## config.mk

```make
export PLATFORM = ihp-sg13g2
export DESIGN_NAME = ocd_stream_loader
export DESIGN_NICKNAME = d
export VERILOG_FILES = /design/src/rtl/ocd_stream_loader.sv
export SDC_FILE = /design/constraint.sdc
export NUM_CORES = 1
export LEC_CHECK = 0
export BUFFER_PORTS_ARGS = -buffer_cell sg13g2_buf_2
export CORE_MARGIN = 17
export CORE_UTILIZATION = 35
export CTS_CLUSTER_SIZE = 5
export DETAILED_ROUTE_END_ITERATION = 10
export PLACE_DENSITY = 0.65
export REMOVE_ABC_BUFFERS = 1
export SLEW_MARGIN = 20
export SYNTH_ARGS = -nofsm -noshare
export SYNTH_HDL_FRONTEND = slang
export SYNTH_SLANG_ARGS = --single-unit
```

## constraint.sdc

```tcl
create_clock -name clk -period 8.04 [get_ports clk]
set_input_delay 0.402 -clock clk [delete_from_list [all_inputs] [get_ports clk]]
set_output_delay 0.402 -clock clk [all_outputs]
set_load 0.05 [all_outputs]
```

## src/rtl/ocd_stream_loader.sv

```systemverilog
// Byte-stream image loader: parses ENTRY and load segments, drives OCD word writes, then starts the MCU.
// Optional macro LOADER_CHECKSUM_EN adds a trailing two's-complement checksum byte after the terminator.
module ocd_stream_loader #(
    parameter int XLEN          = 32,
    parameter int MEM_ADDR_BITS = 16,
    parameter int MAX_SEGMENTS  = 8
) (
    input  logic                              clk,
    input  logic                              reset,
    input  logic                              in_valid,
    output logic                              in_ready,
    input  logic [7:0]                        in_data,
    output logic                              ocd_write_enable,
    output logic [MEM_ADDR_BITS-1:0]          ocd_rw_addr,
    output logic [XLEN-1:0]                   ocd_write_word,
    output logic                              start,
    output logic [XLEN-1:0]                   start_address,
    output logic                              load_done,
    output logic                              load_error,
    output logic [$clog2(MAX_SEGMENTS+1)-1:0] seg_count
);
    localparam int L   = XLEN / 8;
    localparam int LB  = $clog2(L);
    localparam int CW  = LB + 1;
    localparam int SCW = $clog2(MAX_SEGMENTS + 1);

    typedef enum logic [3:0] {
        S_ENTRY,
        S_SEG_ADDR,
        S_SEG_SIZE,
        S_DATA,
        S_WRITE,
`ifdef LOADER_CHECKSUM_EN
        S_CHECK,
`endif
        S_START,
        S_DONE,
        S_ERROR
    } state_t;

    state_t                   state_q, state_d;
    logic [CW-1:0]            byte_cnt_q, byte_cnt_d;
    logic [XLEN-1:0]          word_q, word_d;
    logic [XLEN-1:0]          entry_q, entry_d;
    logic [MEM_ADDR_BITS-1:0] ptr_q, ptr_d;
    logic [XLEN-1:0]          remain_q, remain_d;
    logic [SCW-1:0]           seg_q, seg_d;
    logic [MEM_ADDR_BITS-1:0] addr_q, addr_d;
    logic [XLEN-1:0]          wdata_q, wdata_d;
`ifdef LOADER_CHECKSUM_EN
    logic [7:0]               sum_q, sum_d;
`endif

    logic            accept;
    logic            field_done;
    logic [XLEN-1:0] field_word;
    logic            low_bits_set;

    always_comb begin
        state_d    = state_q;
        byte_cnt_d = byte_cnt_q;
        word_d     = word_q;
        entry_d    = entry_q;
        ptr_d      = ptr_q;
        remain_d   = remain_q;
        seg_d      = seg_q;
        addr_d     = addr_q;
        wdata_d    = wdata_q;
`ifdef LOADER_CHECKSUM_EN
        sum_d      = sum_q;
`endif

        unique case (state_q)
            S_ENTRY, S_SEG_ADDR, S_SEG_SIZE, S_DATA: in_ready = 1'b1;
`ifdef LOADER_CHECKSUM_EN
            S_CHECK:                                 in_ready = 1'b1;
`endif
            default:                                 in_ready = 1'b0;
        endcase

        accept       = in_valid && in_ready;
        field_done   = accept && (byte_cnt_q == CW'(L - 1));
        // Byte k of a field lands in bits [8k+7:8k]; field_word includes the byte being accepted now.
        field_word   = word_q | (XLEN'(in_data) << {byte_cnt_q, 3'b000});
        low_bits_set = |(field_word & XLEN'(L - 1));

        if (accept) begin
            byte_cnt_d = field_done ? '0 : byte_cnt_q + CW'(1);
            word_d     = field_done ? '0 : field_word;
`ifdef LOADER_CHECKSUM_EN
            sum_d      = sum_q + in_data;
`endif
        end

        unique case (state_q)
            S_ENTRY: begin
                if (field_done) begin
                    entry_d = field_word;
                    state_d = S_SEG_ADDR;
                end
            end
            S_SEG_ADDR: begin
                if (field_done) begin
                    if (low_bits_set) begin
                        state_d = S_ERROR;
                    end else begin
                        ptr_d   = MEM_ADDR_BITS'(field_word >> LB);
                        state_d = S_SEG_SIZE;
                    end
                end
            end
            S_SEG_SIZE: begin
                if (field_done) begin
                    if (field_word == '0) begin
`ifdef LOADER_CHECKSUM_EN
                        state_d = S_CHECK;
`else
                        state_d = S_START;
`endif
                    end else if (seg_q == SCW'(MAX_SEGMENTS)) begin
                        state_d = S_ERROR;
                    end else begin
                        // Exact ceil(SIZE/L) without an overflowing add near the top of the range.
                        remain_d = (field_word >> LB) + XLEN'(low_bits_set);
                        state_d  = S_DATA;
                    end
                end
            end
            S_DATA: begin
                if (field_done) begin
                    addr_d  = ptr_q;
                    wdata_d = field_word;
                    state_d = S_WRITE;
                end
            end
            S_WRITE: begin
                ptr_d    = ptr_q + MEM_ADDR_BITS'(1);
                remain_d = remain_q - XLEN'(1);
                if (remain_q == XLEN'(1)) begin
                    seg_d   = seg_q + SCW'(1);
                    state_d = S_SEG_ADDR;
                end else begin
                    state_d = S_DATA;
                end
            end
`ifdef LOADER_CHECKSUM_EN
            S_CHECK: begin
                if (accept) begin
                    state_d = ((sum_q + in_data) == 8'd0) ? S_START : S_ERROR;
                end
            end
`endif
            S_START: state_d = S_DONE;
            default: state_d = state_q;
        endcase
    end

    always_ff @(posedge clk or posedge reset) begin
        if (reset) begin
            state_q    <= S_ENTRY;
            byte_cnt_q <= '0;
            word_q     <= '0;
            entry_q    <= '0;
            ptr_q      <= '0;
            remain_q   <= '0;
            seg_q      <= '0;
            addr_q     <= '0;
            wdata_q    <= '0;
`ifdef LOADER_CHECKSUM_EN
            sum_q      <= '0;
`endif
        end else begin
            state_q    <= state_d;
            byte_cnt_q <= byte_cnt_d;
            word_q     <= word_d;
            entry_q    <= entry_d;
            ptr_q      <= ptr_d;
            remain_q   <= remain_d;
            seg_q      <= seg_d;
            addr_q     <= addr_d;
            wdata_q    <= wdata_d;
`ifdef LOADER_CHECKSUM_EN
            sum_q      <= sum_d;
`endif
        end
    end

    // Address/data are registered so they hold their last written values outside WRITE.
    assign ocd_write_enable = (state_q == S_WRITE);
    assign ocd_rw_addr      = addr_q;
    assign ocd_write_word   = wdata_q;
    assign start            = (state_q == S_START);
    assign start_address    = entry_q;
    assign load_done        = (state_q == S_DONE);
    assign load_error       = (state_q == S_ERROR);
    assign seg_count        = seg_q;

endmodule

```

==> impl_metrics.json <==
{
  "ys.flop_type": "dfrbpq_1",
  "seq_area_frac_synth_pct": 53.6,
  "taps": 0,
  "dieWidth_um": 245,
  "firstDrtPassIters": 4,
  "ys_seq_elements": 170,
  "status": "finished, violations left",
  "p_comb_share_pct": 0.9,
  "grt_overflow": 0,
  "finalClockSkew_ps": 20.3,
  "synthCells": 893,
  "clock-sinks": 170,
  "hold_viol": 0,
  "cp_num_buf_inv": 5,
  "post-cts-setup-buffers": 0,
  "num_io_pins": 100,
  "coreArea_mm2": 0.0437,
  "vias_per_cell": 6.61,
  "route.detailed.drc": 0,
  "drv_fanout": 1,
  "criticalPathCategory": "reg -> reg",
  "die_h_um": 245,
  "ir_drop_v": 0.00333,
  "cap_violations": 0,
  "rsz0062_at_grt": "false",
  "synth_cell_types": 35,
  "gp_congestion": 0.522,
  "timing.fmax_ghz": 0.383,
  "drt_iter0_markers": 382,
  "critPathMaxFanout": 8,
  "start_kind": "flop",
  "internal_power_mw": 1.72,
  "cp.required_ps": 8290,
  "slowest_delay_ps": 330,
  "die_area_mm2": 0.0599,
  "path_clk_slew_ps": 30,
  "vias": 7076,
  "endpoint_kind": "flop",
  "top_layer": "Metal4",
  "critical_path_arrival_ps": 2860,
  "ctsLongestPathBuffers": 3,
  "cellLeakagePower_nw": 1720,
  "avgSynthCellArea_um2": 17.4,
  "layout_common_cells": "170 x dfrbpq_1, 99 x buf_2, 94 x o21ai_1, 88 x buf_1, 84 x nor2_1",
  "slew_headroom_pct": 77.3,
  "clock_latency_ps": 380,
  "worstHoldPathType": "reg -> reg",
  "synth_compound_area_share_pct": 15.5,
  "wl_metal4_um": 958,
  "cts_hold_buf": 0,
  "grt_max_degree": 17,
  "crit_path_top_delay_cell": "a21oi_1",
  "cp_common_cell": "buf_1",
  "ant_nets": 0,
  "routed_wl_mm": 33.0,
  "cts_tree": "done",
  "grt_util_all_layers_pct": 7.39,
  "synth_area_mm2": 0.0155,
  "wl_metal3_mm": 15.4,
  "drt-metal2-wl_mm": 16.7,
  "syn2layout_area_growth_pct": 15.5,
  "synth_mux_area_share_pct": 1.40,
  "synth_comb_area_leader": "simple AND/OR/NAND/NOR gates",
  "tightest_slew_ps": 568,
  "start_util_pct": 35.6,
  "htree_num_levels": 5,
  "cts_resized": 0,
  "crit_chain": "buf_1 -> nor2b_1 -> a21oi_1 -> nand4_1 -> nor4_2 -> a21oi_2 -> buf_1 -> buf_1 -> buf_1 -> buf_1 -> o21ai_1 -> a221oi_1",
  "power_density_mw_per_mm2": 112,
  "grt_pass1_vias": 7334,
  "pwr-share-seq_pct": 55.6,
  "setup_viol": 0,
  "antennaDiodeCount": 0,
  "cts_buffers": 49,
  "p_clk_share_pct": 43.5,
  "final_common_cell": "dfrbpq_1",
  "hpwl_mm": 24.8,
  "drive_above_1_share_pct": 17.8,
  "cts_root_buf": "buf_8",
  "switching_power_mw": 0.293,
  "wire_per_inst_um": 30.8,
  "synth_warnings": 1,
  "total_power_mw": 2.01,
  "violations": "max-fanout violations",
  "port_buffers": 99,
  "p_sw_share_pct": 14.6,
  "synth_xor_xnor_area_share_pct": 3.36,
  "drv_slew": 0,
  "nets": 1074,
  "grt_pass1_wl_mm": 51.0,
  "antenna_found_initial": 0,
  "tns_ps": 0,
  "rows": 55,
  "hold_ws_ps": 273,
  "period_needed_ps": 2610,
  "critPathTopFamily": "buffers and inverters",
  "fin_crit_sh_pct": 32.5,
  "synth-simple-area-share_pct": 20.3
}
-- power groups by stage --
stage	Clock, mW	Combinational, mW	Sequential, mW
floorplan	0	0.0103	1.14
global placement	0	0.0181	1.13
detailed placement	0	0.0183	1.13
CTS	0.883	0.0184	1.12
global route	0.924	0.0198	1.12
finish	0.875	0.0180	1.12
-- state kept, by name, indices dropped and copies added (netlist names), 4 cells and up --
| name | flops |
|---|---|
| ptr_q | 16 |
| remain_q | 32 |
| ocd_rw_addr | 16 |
| start_address | 32 |
| ocd_write_word | 32 |
| seg_count | 4 |
| word_q | 32 |
-- per-stage QoR --
| step | worst slack (ps) | utilization (%) | cells | instance area, um^2 |
|---|---|---|---|---|
| 2_1_floorplan | 4540 | - | 825 | 14900 |
| 3_3_place_gp | 5430 | 37.5 | 1012 | 16400 |
| 3_5_place_dp | 5350 | 37.5 | 1012 | 16400 |
| 4_1_cts | 5440 | 41.1 | 1071 | 17900 |
| 5_1_grt | 5310 | 41.1 | 1071 | 17900 |
| 6_report | 5430 | 41.1 | 1071 | 17900 |
-- cell families after synthesis --
group / after synthesis
AND/OR/NAND/NOR: 339
AO/OA/AOI/OAI: 228
flip-flops: 170
buffers and inverters: 108
XOR/XNOR: 36
multiplexers: 12
-- layout make-up --
type	instances	area, um^2
Fill cell	2650	25800
Sequential cell	170	8330
Multi-Input combinational cell	615	6310
Timing Repair Buffer	187	1540
Clock buffer	49	1500
Inverter	40	218
Clock inverter	10	54.4
-- cells in the mapped netlist, types with 12 or more instances --
library cell | number | area, um^2
or3_1 | 12 | 152
xor2_1 | 23 | 334
mux2_1 | 12 | 218
inv_1 | 40 | 218
nand4_1 | 17 | 185
or2_1 | 14 | 127
nor4_1 | 15 | 163
nor2_1 | 84 | 610
dfrbpq_1 | 170 | 8330
buf_1 | 43 | 312
a21o_1 | 22 | 279
a21oi_2 | 23 | 334
a221oi_1 | 23 | 334
nand2_1 | 65 | 472
nor3_1 | 45 | 408
xnor2_1 | 13 | 189
a21oi_1 | 61 | 553
and2_1 | 16 | 145
nand3_1 | 16 | 145
o21ai_1 | 94 | 853
-- metal layers --
| layer | GRT usage (%) | vias to the layer above |
|---|---|---|
| Metal5 | 0 | - |
| Metal4 | 0.0584 | 0 |
| Metal3 | 12.3 | 136 |
| Metal2 | 17.7 | 3321 |
| Metal1 | - | 3619 |
-- worst paths after layout --
kind,startpoint,endpoint,slack (ps),depth (start not counted)
setup / recovery,byte_cnt_q[2],remain_q[9],5430,12
hold / removal,word_q[29],word_q[29],270,1
setup reg to reg,byte_cnt_q[2],remain_q[9],5430,12
hold reg to reg,word_q[29],word_q[29],270,1
max in group asynchronous,reset,ptr_q[12],6440,7
min in group asynchronous,reset,start_address[4],340,2
Power figures use the tool's default switching activity.
